===== src/rtl/i2c_seq_pkg.sv =====
// i2c_seq_pkg
// Shared definitions for the 24Cxx EEPROM transaction sequencer: FSM state
// encoding, error codes, the 24Cxx device type code and the device-select
// byte builder.
package i2c_seq_pkg;

    typedef enum logic [3:0] {
        ST_IDLE,
        ST_DSW,
        ST_ADDR,
        ST_DSR,
        ST_RDATA,
        ST_WDATA,
        ST_POLL,
        ST_STOP,
        ST_FIN
    } state_t;

    localparam logic [1:0] ERR_NONE   = 2'd0;
    localparam logic [1:0] ERR_DEVSEL = 2'd1;
    localparam logic [1:0] ERR_NACK   = 2'd2;
    localparam logic [1:0] ERR_POLL   = 2'd3;

    localparam logic [3:0] DEV_TYPE = 4'b1010;

    // rw: 1 = read, 0 = write
    function automatic logic [7:0] dev_byte(input logic [2:0] devsel, input logic rw);
        return {DEV_TYPE, devsel, rw};
    endfunction

endpackage


===== src/rtl/i2c_seq_buffer.sv =====
// i2c_seq_buffer
// 16x8 staging buffer between host and sequencer.
// Ports:
//   clock, reset             : clock, synchronous active-high reset (read register only)
//   seq_we/seq_idx/seq_wdata : sequencer write port
//   seq_rdata                : combinational read at seq_idx (write-data source)
//   host_we/host_addr/host_wdata : host write port
//   host_rdata               : registered host read at host_addr, 1-cycle latency
module i2c_seq_buffer (
    input  logic       clock,
    input  logic       reset,
    input  logic       seq_we,
    input  logic [3:0] seq_idx,
    input  logic [7:0] seq_wdata,
    output logic [7:0] seq_rdata,
    input  logic       host_we,
    input  logic [3:0] host_addr,
    input  logic [7:0] host_wdata,
    output logic [7:0] host_rdata
);

    logic [7:0] mem [16];

    // Contents are deliberately not reset.
    always_ff @(posedge clock) begin
        if (seq_we) begin
            mem[seq_idx] <= seq_wdata;
        end else if (host_we) begin
            mem[host_addr] <= host_wdata;
        end
    end

    // A sequencer write to the index being read is forwarded so the new
    // byte appears on the next cycle.
    always_ff @(posedge clock) begin
        if (reset) begin
            host_rdata <= '0;
        end else if (seq_we && (seq_idx == host_addr)) begin
            host_rdata <= seq_wdata;
        end else begin
            host_rdata <= mem[host_addr];
        end
    end

    assign seq_rdata = mem[seq_idx];

endmodule


===== src/rtl/i2c_eeprom_sequencer.sv =====
// i2c_eeprom_sequencer
// Sequences the I2C byte engine through a complete 24Cxx random read or page
// write (1-16 bytes) from a single host command, with optional ACK polling.
// Configuration macro: I2C_SEQ_ACKPOLL_EN enables ACK polling after writes.
// Ports:
//   clock, reset                     : clock, synchronous active-high reset
//   cmd_valid/cmd_ready              : command handshake (ready only in IDLE)
//   cmd_read/cmd_devsel/cmd_addr/cmd_len : command fields (len = bytes-1)
//   buf_we/buf_addr/buf_wdata/buf_rdata  : host buffer access
//   busy/done/err/err_code           : transaction status
//   eng_go/eng_start/eng_stop/eng_read/eng_ack/eng_byte : engine op request
//   eng_done/eng_nack/eng_rbyte      : engine op completion
// POLL_MAX must be at least 1.
module i2c_eeprom_sequencer
    import i2c_seq_pkg::*;
#(
    parameter int unsigned POLL_MAX = 255
) (
    input  logic       clock,
    input  logic       reset,
    input  logic       cmd_valid,
    output logic       cmd_ready,
    input  logic       cmd_read,
    input  logic [2:0] cmd_devsel,
    input  logic [7:0] cmd_addr,
    input  logic [3:0] cmd_len,
    input  logic       buf_we,
    input  logic [3:0] buf_addr,
    input  logic [7:0] buf_wdata,
    output logic [7:0] buf_rdata,
    output logic       busy,
    output logic       done,
    output logic       err,
    output logic [1:0] err_code,
    output logic       eng_go,
    output logic       eng_start,
    output logic       eng_stop,
    output logic       eng_read,
    output logic       eng_ack,
    output logic [7:0] eng_byte,
    input  logic       eng_done,
    input  logic       eng_nack,
    input  logic [7:0] eng_rbyte
);

`ifdef I2C_SEQ_ACKPOLL_EN
    localparam bit ACKPOLL = 1'b1;
`else
    localparam bit ACKPOLL = 1'b0;
`endif
    localparam int unsigned PW = (POLL_MAX < 2) ? 1 : $clog2(POLL_MAX);

    state_t          state_q, state_d;
    logic            go_q, go_d;
    logic [3:0]      idx_q, idx_d;
    logic [PW-1:0]   poll_q, poll_d;
    logic [1:0]      code_q, code_d;
    logic            rd_q;
    logic [2:0]      devsel_q;
    logic [7:0]      addr_q;
    logic [3:0]      len_q;
    logic            accept, ev, last, seq_we;
    logic [7:0]      seq_rdata;

    i2c_seq_buffer u_buf (
        .clock      (clock),
        .reset      (reset),
        .seq_we     (seq_we),
        .seq_idx    (idx_q),
        .seq_wdata  (eng_rbyte),
        .seq_rdata  (seq_rdata),
        .host_we    (buf_we && (state_q == ST_IDLE)),
        .host_addr  (buf_addr),
        .host_wdata (buf_wdata),
        .host_rdata (buf_rdata)
    );

    always_ff @(posedge clock) begin
        if (reset) begin
            state_q  <= ST_IDLE;
            go_q     <= 1'b0;
            idx_q    <= '0;
            poll_q   <= '0;
            code_q   <= ERR_NONE;
            rd_q     <= 1'b0;
            devsel_q <= '0;
            addr_q   <= '0;
            len_q    <= '0;
        end else begin
            state_q <= state_d;
            go_q    <= go_d;
            idx_q   <= idx_d;
            poll_q  <= poll_d;
            code_q  <= code_d;
            if (accept) begin
                rd_q     <= cmd_read;
                devsel_q <= cmd_devsel;
                addr_q   <= cmd_addr;
                len_q    <= cmd_len;
            end
        end
    end

    // Counters only step while below their limit, so they cannot wrap.
    always_comb begin
        state_d = state_q;
        go_d    = 1'b0;
        idx_d   = idx_q;
        poll_d  = poll_q;
        code_d  = code_q;
        accept  = 1'b0;
        seq_we  = 1'b0;
        ev      = eng_done && !go_q;
        last    = (idx_q == len_q);
        case (state_q)
            ST_IDLE: if (cmd_valid) begin
                accept  = 1'b1;
                state_d = ST_DSW;
                go_d    = 1'b1;
                idx_d   = '0;
                poll_d  = '0;
                code_d  = ERR_NONE;
            end
            ST_DSW, ST_DSR: if (ev) begin
                go_d = 1'b1;
                if (eng_nack) begin
                    code_d  = ERR_DEVSEL;
                    state_d = ST_STOP;
                end else begin
                    state_d = (state_q == ST_DSW) ? ST_ADDR : ST_RDATA;
                end
            end
            ST_ADDR: if (ev) begin
                go_d = 1'b1;
                if (eng_nack) begin
                    code_d  = ERR_NACK;
                    state_d = ST_STOP;
                end else begin
                    state_d = rd_q ? ST_DSR : ST_WDATA;
                end
            end
            ST_RDATA: if (ev) begin
                seq_we = 1'b1;
                if (last) begin
                    state_d = ST_FIN;
                end else begin
                    idx_d = idx_q + 4'd1;
                    go_d  = 1'b1;
                end
            end
            ST_WDATA: if (ev) begin
                if (eng_nack) begin
                    code_d  = ERR_NACK;
                    state_d = ST_STOP;
                    go_d    = 1'b1;
                end else if (last) begin
                    state_d = ACKPOLL ? ST_POLL : ST_FIN;
                    go_d    = ACKPOLL;
                end else begin
                    idx_d = idx_q + 4'd1;
                    go_d  = 1'b1;
                end
            end
            ST_POLL: if (ev) begin
                if (!eng_nack) begin
                    state_d = ST_FIN;
                end else if (poll_q == PW'(POLL_MAX - 1)) begin
                    code_d  = ERR_POLL;
                    state_d = ST_FIN;
                end else begin
                    poll_d = poll_q + PW'(1);
                    go_d   = 1'b1;
                end
            end
            ST_STOP: if (ev) state_d = ST_FIN;
            ST_FIN:  state_d = ST_IDLE;
            default: state_d = ST_IDLE;
        endcase
    end

    // Engine fields depend only on registered state, so they hold from
    // eng_go until eng_done without extra staging registers.
    always_comb begin
        eng_start = 1'b0;
        eng_stop  = 1'b0;
        eng_read  = 1'b0;
        eng_ack   = 1'b0;
        eng_byte  = '0;
        case (state_q)
            ST_DSW: begin
                eng_start = 1'b1;
                eng_ack   = 1'b1;
                eng_byte  = dev_byte(devsel_q, 1'b0);
            end
            ST_ADDR: begin
                eng_ack  = 1'b1;
                eng_byte = addr_q;
            end
            ST_DSR: begin
                eng_start = 1'b1;
                eng_ack   = 1'b1;
                eng_byte  = dev_byte(devsel_q, 1'b1);
            end
            ST_RDATA: begin
                eng_read = 1'b1;
                eng_ack  = !last;
                eng_stop = last;
            end
            ST_WDATA: begin
                eng_ack  = 1'b1;
                eng_stop = last;
                eng_byte = seq_rdata;
            end
            ST_POLL: begin
                eng_start = 1'b1;
                eng_stop  = 1'b1;
                eng_ack   = 1'b1;
                eng_byte  = dev_byte(devsel_q, 1'b0);
            end
            ST_STOP: eng_stop = 1'b1;
            default: ;
        endcase
    end

    assign cmd_ready = (state_q == ST_IDLE);
    assign busy      = (state_q != ST_IDLE);
    assign done      = (state_q == ST_FIN);
    assign err       = (code_q != ERR_NONE);
    assign err_code  = code_q;
    assign eng_go    = go_q;

endmodule

===== config.mk =====
export PLATFORM = asap7
export DESIGN_NAME = i2c_eeprom_sequencer
export DESIGN_NICKNAME = d
export VERILOG_FILES = /design/src/rtl/i2c_seq_pkg.sv /design/src/rtl/i2c_seq_buffer.sv /design/src/rtl/i2c_eeprom_sequencer.sv
export SDC_FILE = /design/constraint.sdc
export NUM_CORES = 1
export LEC_CHECK = 0
export ABC_AREA = 1
export BUFFER_PORTS_ARGS = -buffer_cell BUFx4_ASAP7_75t_R
export CORE_MARGIN = 1.2
export CORE_UTILIZATION = 55
export CORNER = BC
export CTS_CLUSTER_SIZE = 30
export DETAILED_ROUTE_END_ITERATION = 12
export PLACE_DENSITY = 0.75
export RECOVER_POWER = 100
export SYNTH_ARGS = -nofsm -noshare
export SYNTH_HDL_FRONTEND = slang
export SYNTH_SLANG_ARGS = --single-unit

===== constraint.sdc =====
# times in ps, capacitances in fF
create_clock -name clock -period 334 [get_ports clock]
set_input_delay 16.7 -clock clock [delete_from_list [all_inputs] [get_ports clock]]
set_output_delay 16.7 -clock clock [all_outputs]
set_load 0.5 [all_outputs]

==> Word level (Yosys, flattened, before mapping) <==
Memories as Yosys holds them, arrays and structs flattened. A register that Yosys moved wholly into a read port is not among the register bits.
Index checks and enable logic that the tools add are counted.
{ "classes": {"n_addsub": 2, "eq_ne": 26, "mux": 64, "n_bitwise": 1, "reduce_logical": 23} }
{ "ops": {"columns": ["op", "n"], "rows": [
  ["$mux 4", 19],
  ["$mux 8", 6],
  ["$pmux 8 s4", 1],
  ["$pmux 4 s7", 1],
  ["$ne 2x2->1 const B", 12],
  ["$mux 1", 19],
  ["$eq 4x3->1 const B", 4],
  ["$mux 2", 8],
  ["$pmux 8 s2", 1],
  ["$mux 3", 4],
  ["$pmux 4 s3", 1],
  ["$reduce_and 5->1", 2],
  ["$reduce_or 2->1", 5],
  ["$reduce_and 9->1", 1],
  ["$add 8x1->8 const B", 1],
  ["$eq 4x2->1 const B", 2],
  ["$eq 4x4->1", 2],
  ["$eq 8x8->1 const B", 1],
  ["$pmux 2 s4", 1],
  ["$reduce_and 8->1", 1],
  ["$reduce_bool 4->1", 2],
  ["$reduce_or 8->1", 1],
  ["$reduce_or 3->1", 2],
  ["$pmux 1 s5", 1],
  ["other kinds (13)", 18]
]} }
{ "word_totals": {"reg_bits": 44, "mem_bits_rw": 128, "input_bits": 42, "output_inout_bits": 27, "elab_cells": 128, "memories": 1} }
{ "mem_list": {"columns": ["memory", "words", "word_bits", "rd", "rd_ports_with_merged_regs", "wr", "line_no", "rtl"], "rows": [
  ["u_buf.mem", 16, 8, 2, 2, 1, "i2c_seq_buffer.sv:22", "logic [7:0] mem [16];"]
]} }

==> Depth between registers and ports, before layout <==
Gate-level depths: netlist of the first run.
{ "logic_depth": {"ltp_word": 8, "depth_mapped": 12, "depth_no_buf": 9} }

==> Cells and area by module <==
A second synthesis of the first run with hierarchy kept.
{ "unflattened": {"hier_cells": 1577, "area_unflattened_um2": 188.272} }
{ "by_module_without_submodules": {"columns": ["mod", "n_inst", "cells_per_inst", "area_each_um2"], "rows": [
  ["i2c_seq_buffer", 1, 1269, 151.778],
  ["i2c_eeprom_sequencer", 1, 308, 36.494]
]} }

==> Worst setup path before layout of the first run <==
Ideal clock, no wire load.
{ "synth_timing": {"path_type": "flip-flop to flip-flop", "from": "register state_q[2]", "to": "memory u_buf.mem[0][3]", "arrival_time_ps": 240.5, "t_required_ps": 318.6, "path_slack_ps": 78.1, "path_stages_with_launch": 11, "path_buffers": 2, "period_less_slack_ps": 255.9, "path_cell_list": "DFFHQNx1 NAND2x2 NOR3x1 NAND2x1 NAND2x2 AND2x2 BUFx6f INVx3 BUFx3 OAI21x1 NAND2x1"} }
{ "synth_between": {"elab_chain_len": 7, "elab_cells_between_ends": 13, "classes_between": "eq/ne (1); mux (9); reduce/logical (3)"} }
{ "synth_rtl": {"columns": ["element", "line_no", "rtl"], "rows": [
  ["start, declared", "i2c_eeprom_sequencer.sv:53", "state_t state_q, state_d;"],
  ["start signal, assigned", "i2c_eeprom_sequencer.sv:90", "state_q <= state_d;"],
  ["$logic_not 4->1", "i2c_eeprom_sequencer.sv:72", ".host_we (buf_we && (state_q == ST_IDLE)),"],
  ["$logic_and 1x1->1", "i2c_eeprom_sequencer.sv:72", null],
  ["$mux 1", "i2c_seq_buffer.sv:28", "end else if (host_we) begin"],
  ["$mux 1", "i2c_seq_buffer.sv:26", "if (seq_we) begin"],
  ["$mux 1 (not written as such)", "i2c_seq_buffer.sv:29", "mem[host_addr] <= host_wdata;"],
  ["$reduce_or 8->1 (no line)", null, null],
  ["$mux 8 (no line) (tied with other cells)", null, null],
  ["end, declared", "i2c_seq_buffer.sv:22", null]
]} }
Parallel ways exist; a longest one is shown, timed or not.

==> Worst setup path in the final report of the first run <==
{ "layout_timing": {"from": "register state_q[2]", "to": "memory u_buf.mem[1][5]"} }
Same word-level chain as after synthesis.

==> results.yml, run 1 <==
status:
  status: "finished, final reports clean"
hold_path:
  holdPathStages: 5
  worstHoldPathType: "in2reg"
route:
  routed_wl_um: 4520
  postRouteAntennaNets: 0
  wl_per_cell_um: 2.49
  drt_pass1_iterations: 4
  viasPerCell: 7.77
  drc: 0
  drtIter0Drc: 180
  vias: 14100
clock_tree:
  cts_buffer_depth: 2
  clock-sinks: 184
  cts_buffers: 17
  htree_levels: 4
  clk_latency_ps: 67
  cts_tree: "done"
  cts-root-buf: "BUFx4"
  cts.repair.resized: 0
  clkSlewWorstSetupHoldPaths_ps: 14
synth:
  synth_area_leaders: "DFFHQNx1 (28%), OAI21x1 (12%), NAND3x1 (11%)"
  yosys_warnings: 1
  synth_nets: 1611
  synth_cells: 1569
  yosysSeqAreaShare: 0.281
  synth_top_area_cell: "DFFHQNx1"
  synth.avg_cell_area_um2: 0.122
  synth_top_area_share: 0.281
  ys_types: 33
  netlist_area_um2: 191
  synth_seq_cells: 184
global_routing:
  grt_max_degree: 64
  grt_pass1_wl_um: 6880
  grt_pass1_vias: 12900
  track_usage: 0.125
  overflow: 0
setup_path:
  reg2reg_depth: 9
  cp_slowest_cell: "DFFHQNx1"
  cpPeakStageDelay_ps: 54
  end_kind: "flop"
  arrival_ps: 382
  critPathLaunchType: "flop"
  cp_common_cell: "NAND2x1"
  crit_path_max_fanout: 32
  critPathRequiredTime_ps: 395
  crit_chain: "NAND2x2, NOR2x1, NAND2x2, NAND2x1, NAND2x1, AND2x2, INVx2, OAI21x1, NAND2x1"
  crit_type: "reg2reg"
floorplanning:
  die_area_um2: 443
  die_y_um: 21.0
  pin_count: 69
  die_x_um: 21.0
  num_rows: 68
  start_util: 0.560
  coreArea_um2: 341
power:
  power_density_mw_per_mm2: 24500
  ir_worst_vdd_mv: 9.67
  p_leak_nw: 128
sta:
  worst_clock_skew_ps: 5.04
  slew_headroom: 0.457
  setup_viol: 0
  clock.fmax_ghz: 3.12
  slew_violations: 0
  min_period_ps: 320
  worst_slew_pin_slew_ps: 174
  hold_viol: 0
  fin_tns_setup_ps: 0
  period_share: 0.959
  rsz0062_at_grt: "false"
finish:
  antennaDiodeCount: 0
  drive_gt1_frac: 0.232
  nets: 1712
  area_growth_pct: 9.29
  finalInstanceArea_um2: 209
place:
  dpl_cell_area_um2: 197
  hpwl_um: 2950
  io_buffers: 68
  gp_congestion: 0.566
run:
  drv_cap: 0
==> Yosys cell counts <==
cell,count
AND3x1,14
OR3x1,2
OA21x2,42
NAND2x1,233
AND2x2,56
INVx3,1
OAI21x1,198
NOR3x1,3
OR4x1,4
AOI22x1,2
AND5x1,1
XNOR2x2,1
AOI21x1,67
AO21x1,145
BUFx2,79
AO22x1,8
XOR2x2,9
BUFx6f,8
OR2x2,1
NAND2x2,10
BUFx5,1
NOR2x2,7
NAND3x1,136
OA211x2,16
BUFx4f,15
OA22x2,3
INVx2,2
BUFx3,29
AOI211x1,37
DFFHQNx1,184
BUFx4,1
INVx1,185
NOR2x1,69
==> repair_timing <==
item	CTS	global route
hold buffers	90	0
endpoints found under the hold margin	42	0
setup buffers	0	0
==> final timing paths <==
check,startpoint,end,slack [ps]
worst min register to register,u_buf.mem[3][3],u_buf.mem[3][3],46
worst max register to register,state_q[2],u_buf.mem[1][5],14
worst max-delay path,state_q[2],u_buf.mem[1][5],14
worst min-delay path,eng_rbyte[5],flop,5
==> layer usage <==
metal  track usage  wire, um  vias up
M1               -         -     5348
M5          0.0203        75        0
M2           0.294      1630     7705
M4          0.0248       533       72
M6               0         0        0
M3           0.261      2280      997
M7               0         0        -
==> final cells by class <==
cell class,instances,area [um^2]
clock buffer,25,5.73
fill,1707,132
multi-input combinational,1064,117
timing repair buffer,215,19.2
inverter,188,8.28
sequential,184,53.7
tap,136,3.97
clock inverter,6,0.496
==> per-stage QoR <==
step | util | total power [W] | cells | hold WS (ps) | setup WS, ps
detailed placement | 0.577 | 0.00427 | 1697 | 24.3 | 34.3
floorplan | - | 0.00397 | 1569 | 7.50 | 78.1
CTS | 0.614 | 0.00512 | 1818 | 1.39 | 19.1
global route | 0.612 | 0.00527 | 1818 | 0.772 | 5.32
finish | 0.612 | 0.00512 | 1818 | 5.10 | 13.6
global placement | 0.577 | 0.00424 | 1697 | 24.2 | 38.6
==> cell families (layout without fill, tap and decap cells) <==
| logic type | Yosys count | in the layout | synth area share |
|---|---|---|---|
| buffers and inverters | 321 | 434 | 0.103 |
| flip-flops | 184 | 184 | 0.281 |
| AND/OR/NAND/NOR | 536 | 536 | 0.304 |
| XOR/XNOR | 10 | 10 | 0.00839 |
| AO/OA/AOI/OAI | 518 | 518 | 0.304 |
==> power breakdown <==
part           total (W)  internal (W)  switching (W)  leakage [nW]
registers        0.00160       0.00136       0.000241          29.8
logic            0.00269       0.00100        0.00169          91.8
clock network   0.000833      0.000500       0.000333          5.94
total            0.00512       0.00286        0.00226           128
==> cells in the final DEF (no fill, tap or decap), types with 3 or more instances in the layout <==
| cell | synthesis | layout |
|---|---|---|
| OA21x2 | 42 | 42 |
| OA22x2 | 3 | 3 |
| BUFx6f | 8 | 15 |
| NOR2x1 | 69 | 70 |
| OR4x1 | 4 | 4 |
| BUFx2 | 79 | 101 |
| INVx2 | 2 | 4 |
| INVx3 | 1 | 4 |
| AO21x1 | 145 | 145 |
| BUFx3 | 29 | 34 |
| AOI21x1 | 67 | 67 |
| AO22x1 | 8 | 8 |
| NOR3x1 | 3 | 3 |
| OAI21x1 | 198 | 198 |
| NAND3x1 | 136 | 136 |
| BUFx24 | 0 | 4 |
| INVx1 | 185 | 184 |
| AND2x2 | 56 | 56 |
| BUFx10 | 0 | 16 |
| XOR2x2 | 9 | 9 |
| AND3x1 | 14 | 14 |
| BUFx4 | 1 | 68 |
| OA211x2 | 16 | 16 |
| NAND2x1 | 233 | 236 |
| AOI211x1 | 37 | 37 |
| NAND2x2 | 10 | 7 |
| NOR2x2 | 7 | 6 |
| DFFHQNx1 | 184 | 184 |
==> critical path, delay by kind of cell, from the launching register on <==
kind	cells	cell delay (ps)
buf+inv	1	52
flops	1	54
simple gates	7	165
compound gates	1	29
Note: power is estimated with default switching activity, not from simulation.
==> inputs of run 2 (changes only) <==
--- a/config.mk
+++ b/config.mk
@@ -5,7 +5,7 @@
 export SDC_FILE = /design/constraint.sdc
 export NUM_CORES = 1
 export LEC_CHECK = 0
-export ABC_AREA = 1
+export ABC_AREA = 0
 export BUFFER_PORTS_ARGS = -buffer_cell BUFx4_ASAP7_75t_R
 export CORE_MARGIN = 1.2
 export CORE_UTILIZATION = 55
==> constraint.sdc (replaced) <==
# times in ps, capacitances in fF
create_clock -name clock -period 340 [get_ports clock]
set_input_delay 17 -clock clock [delete_from_list [all_inputs] [get_ports clock]]
set_output_delay 17 -clock clock [all_outputs]
set_load 0.5 [all_outputs]
==> results.yml, run 2 <==
status:
  status: "finished, final reports clean"
setup_path:
  r2r_slack_ps: 14
  arrival_ps: 313
  critPathRequiredTime_ps: 323
  crit_path_max_fanout: 26
  reg2reg_depth: 5
  reg2reg_to: "u_buf.mem[5][7]"
  crit_type: "reg2out"
  r2r_start: "state_q[2]"
  end_kind: "output pin"
  critPathLaunchType: "flop"
synth:
  synth_compound_area_frac: 0.298
  synth_cells: 1284
  synth_top_area_cell: "DFFHQNx1"
  yosysSeqAreaShare: 0.341
  ys_types: 39
  synth_common_cells: "NAND2x1 (227), DFFHQNx1 (184), OA211x2 (157), INVx1 (128), OA21x2 (122)"
  synth_seq_cells: 184
  synth_area_leaders: "DFFHQNx1 (34%), NAND2x1 (13%), OA211x2 (12%)"
  synthSimpleGateAreaFrac: 0.247
  synth-xor-area-share: 0.00926
  synth_ff_type: "DFFHQNx1"
  netlist_area_um2: 157
  synth_fa_ha_area_frac: 0
  synth_nets: 1326
  synth_top_area_share: 0.341
  ys_async_sr_fraction: 0
  synth.most_common_cell: "NAND2x1"
  yosys_warnings: 1
  synth.avg_cell_area_um2: 0.123
  synth_comb_area_leader: "compound AO/OA/AOI/OAI gates"
finish:
  nets: 1405
  layout_common_cells: "NAND2x1 (231), DFFHQNx1 (183), OA211x2 (157)"
  n_fill_cell: 1502
  area_growth_pct: 8.43
  antennaDiodeCount: 0
  final_common_cell: "NAND2x1"
  drive_gt1_frac: 0.395
  layout.cells.non_filler: 1500
  utilization: 0.605
power:
  p_leak_nw: 113
  fin_total_pwr_w: 0.00404
  clkPwrFrac: 0.194
  power_density_mw_per_mm2: 23600
  seqPwrFrac: 0.394
  pwr-share-comb: 0.412
  ir_worst_vdd_mv: 6.57
  p_int_w: 0.00268
  swShare: 0.337
  power_switching_w: 0.00136
hold_path:
  min-delay-start: "cmd_len[1]"
  whs_endpoint: "len_q[1]"
  holdPathStages: 4
  worstHoldPathType: "in2reg"
clock_tree:
  cts-root-buf: "BUFx4"
  clock-sinks: 184
  clk_latency_ps: 65
  clkSlewWorstSetupHoldPaths_ps: 17
  cts_buffers: 17
  cts_setup_buffers: 0
  cts_buffer_depth: 2
  cts_tree: "done"
  htree_levels: 4
global_routing:
  grt_max_degree: 50
  track_usage: 0.128
  grt.busiest_layer: "M2"
  use_m2: 0.304
  use_m3: 0.262
  grtUsagem4: 0.0263
  grt_pass1_vias: 10800
  overflow: 0
  grt_pass1_wl_um: 5890
sta:
  setup_viol: 0
  period_share: 0.971
  rsz0062_at_grt: "false"
  slew_violations: 0
  fin_tns_setup_ps: 0
  clock.fmax_ghz: 3.03
  worst_slew_pin_slew_ps: 173
  fin_ws_ps: 9.71
  min_period_ps: 330
  hold_viol: 0
  worst_clock_skew_ps: 5.31
  slew_headroom: 0.460
place:
  io_buffers: 68
  gp_congestion: 0.587
  hpwl_um: 2560
  place_ws_ps: 71.2
  placed_cells: 1386
floorplanning:
  start_util: 0.558
  die_y_um: 19.3
  num_rows: 62
  pin_count: 69
  coreArea_um2: 282
  die_x_um: 19.3
  die_area_um2: 373
run:
  drv_cap: 0
route:
  drtIter0Drc: 305
  vias: 12300
  viasPerCell: 8.19
  postRouteAntennaNets: 0
  drc: 0
  drt_pass1_iterations: 4
  routed_wl_um: 3940
  wl_per_cell_um: 2.62
==> run 2: logic make-up after synthesis <==
logic type,count (synthesis)
AOI/OAI and AO/OA,428
buffers and inverters,237
and+or+nand+nor,426
xor gates and xnor gates,9
DFF,184
==> run 2: cell type report <==
type / instances / area, um^2 / area share
multi-input cells: 863 / 87.0 / 0.509
flip-flops and latches: 184 / 53.7 / 0.314
repair buffers: 169 / 14.7 / 0.0861
inverters: 128 / 5.61 / 0.0329
clock buffers: 23 / 5.06 / 0.0296
well taps: 124 / 3.62 / 0.0212
clock inverters: 9 / 1.08 / 0.00632
==> run 2: repair_timing <==
action,in CTS,in global routing
gates resized for setup,0,2
hold buffers,82,0
endpoints found under the hold margin,67,0
setup endpoints to repair,0,7
==> run 2: per-stage QoR <==
| stage | instance area [um^2] | hold WS, ps |
|---|---|---|
| after global routing | 171 | 0.173 |
| after CTS | 171 | 0.0483 |
| after floorplan | 157 | 7.80 |
| final | 171 | 2.42 |
| after detailed placement | 159 | 26.1 |
| after global placement | 159 | 26.0 |
==> run 2: worst max-delay path, cell delays in order (launching register included) <==
cell and delay [ps]:
DFFHQNx3 78, BUFx4f 37, OA211x2 33, OR3x1 22, AO33x2 31, OR2x2 16
BUFx4 18
==> run 2: how the worst max path moves through the flow <==
stage	slack [ps]	depth (start not counted)	to
floorplan	127	7	u_buf.mem[2][1]
global placement	74	6	eng_byte[7]
detailed placement	71	6	eng_byte[5]
CTS	0.8	6	eng_byte[5]
global route	4	7	eng_byte[1]
finish	10	6	eng_byte[2]
==> run 2: routing by layer <==
layer / wire, um / part of all wire
M3: 1930 / 0.49
M7: 0 / 0
M6: 0 / 0
M5: 83 / 0.021
M4: 487 / 0.12
M2: 1430 / 0.36
==> run 2: power by group through the flow <==
stage / Sequential, W / Combinational, W / Clock, W
2_1_floorplan: 0.00158 / 0.00146 / 0
3_3_place_gp: 0.00162 / 0.00160 / 0
3_5_place_dp: 0.00162 / 0.00161 / 0
4_1_cts: 0.00159 / 0.00165 / 0.000781
5_1_grt: 0.00161 / 0.00173 / 0.000804
6_report: 0.00159 / 0.00166 / 0.000782
==> inputs of run 3 (changes only) <==
--- a/config.mk
+++ b/config.mk
@@ -8,11 +8,10 @@
 export ABC_AREA = 0
 export BUFFER_PORTS_ARGS = -buffer_cell BUFx4_ASAP7_75t_R
 export CORE_MARGIN = 1.2
-export CORE_UTILIZATION = 55
+export CORE_UTILIZATION = 43
 export CORNER = BC
 export CTS_CLUSTER_SIZE = 30
 export DETAILED_ROUTE_END_ITERATION = 12
-export PLACE_DENSITY = 0.75
 export RECOVER_POWER = 100
 export SYNTH_ARGS = -nofsm -noshare
 export SYNTH_HDL_FRONTEND = slang
==> results.yml, run 3 (synthesized netlist as in run 2, its figures left out) <==
global_routing:
  grt_pass1_wl_um: 5980
  overflow: 0
  track_usage: 0.104
  grt_max_degree: 52
  grt_pass1_vias: 10500
floorplanning:
  start_util: 0.437
  num_rows: 70
  die_area_um2: 464
  coreArea_um2: 360
  pin_count: 69
  die_y_um: 21.5
  die_x_um: 21.5
hold_path:
  holdPathStages: 5
  worstHoldPathType: "in2reg"
  min-delay-start: "eng_rbyte[2]"
setup_path:
  crit_path_max_fanout: 20
  reg2reg_depth: 5
  reg2reg_to: "u_buf.mem[5][2]"
  end_kind: "flop"
  arrival_ps: 383
  r2r_slack_ps: 8
  cp_slowest_cell: "AND5x1"
  cpPeakStageDelay_ps: 86
  crit_type: "reg2reg"
  critPathBufInv: 0
  cp_common_cell: "NAND2x1"
  critPathLaunchType: "flop"
  crit_chain: "AND5x1, NAND3x1, NAND2x1, NAND2x1, AOI21x1"
  critPathTopFamily: "simple AND/OR/NAND/NOR gates"
  r2r_start: "state_q[0]"
  critPathRequiredTime_ps: 392
power:
  fin_total_pwr_w: 0.00404
  ir_worst_vdd_mv: 6.67
  p_leak_nw: 113
  power_density_mw_per_mm2: 23200
clock_tree:
  clkSlewWorstSetupHoldPaths_ps: 17
  clock-sinks: 184
  cts_buffers: 17
  cts_buffer_depth: 2
  clk_latency_ps: 67
  htree_levels: 4
  cts-root-buf: "BUFx4"
  cts_tree: "done"
sta:
  period_share: 0.976
  min_period_ps: 332
  rsz0062_at_grt: "false"
  worst_slew_pin_slew_ps: 178
  hold_slack_ps: 3.75
  fin_tns_setup_ps: 0
  hold_viol: 0
  setup_viol: 0
  clock.fmax_ghz: 3.01
  slew_violations: 0
  worst_clock_skew_ps: 4.60
  slew_headroom: 0.444
route:
  vias: 12200
  routed_wl_um: 4060
  wl_per_cell_um: 2.66
  drt_pass1_iterations: 4
  drtIter0Drc: 333
  postRouteAntennaNets: 0
  viasPerCell: 7.99
  drc: 0
finish:
  drive_gt1_frac: 0.395
  area_growth_pct: 10.6
  final_common_cell: "NAND2x1"
  regArea_um2: 53.7
  nets: 1415
  layout_common_cells: "NAND2x1 (232), DFFHQNx1 (183), OA211x2 (157)"
  layout.cells.non_filler: 1526
  multi_input_area_um2: 86.8
  n_fill_cell: 1853
  antennaDiodeCount: 0
place:
  gp_congestion: 0.558
  hpwl_um: 2690
  io_buffers: 68
  placed_cells: 1403
run:
  drv_cap: 0
status:
  status: "finished, final reports clean"
==> run 3: worst max-delay path by stage <==
| stage | startpoint | endpoint | slack (ps) | cells past startpoint |
|---|---|---|---|---|
| after floorplan | state_q[2] | u_buf.mem[2][1] | 127 | 7 |
| after global placement | state_q[0] | u_buf.mem[6][0] | 72 | 4 |
| after detailed placement | state_q[0] | u_buf.mem[6][7] | 64 | 4 |
| after CTS | flop | eng_byte[7] | 3 | 7 |
| after global routing | flop | eng_byte[4] | 0.6 | 7 |
| final | state_q[0] | u_buf.mem[5][2] | 8 | 5 |
==> run 3: report_power, final <==
part	internal, W	switching [W]
clock	0.000342	0.000433
sequential	0.00131	0.000280
combinational	0.000930	0.000743
==> run 3: final cells by class <==
cell class,count,share of cell area
Tap cell,140,0.0234
Clock buffer,17,0.0193
Inverter,128,0.0322
Clock inverter,15,0.0295
Timing Repair Buffer,179,0.0888
Multi-Input combinational cell,863,0.499
Sequential cell,184,0.308
==> run 3: routing by layer <==
metal / track usage / up-vias / share of wire / wire [um]
M7: 0 / - / 0 / 0
M1: - / 4617 / - / -
M2: 0.255 / 6769 / 0.41 / 1670
M6: 0 / 0 / 0 / 0
M5: 0.0174 / 0 / 0.016 / 64
M4: 0.0257 / 72 / 0.087 / 355
M3: 0.208 / 728 / 0.49 / 1980
==> run 3: through the flow <==
| stage | instance area (um^2) | setup WS [ps] | utilization |
|---|---|---|---|
| floorplan | 157 | 127 | - |
| global placement | 160 | 71.6 | 0.443 |
| detailed placement | 160 | 63.9 | 0.443 |
| CTS | 175 | 2.76 | 0.485 |
| global route | 174 | 0.645 | 0.483 |
| finish | 174 | 8.23 | 0.483 |
==> run 3: tightest hold or removal path: cells and delay by family <==
family | cells | cell delay (ps)
buf+inv | 5 | 66
==> run 3: timing repair <==
action	CTS	global route
resized for setup	1	1
endpoints found under the hold margin	68	0
hold buffers	91	0
setup buffers	0	0
endpoints found under the setup margin	1	2
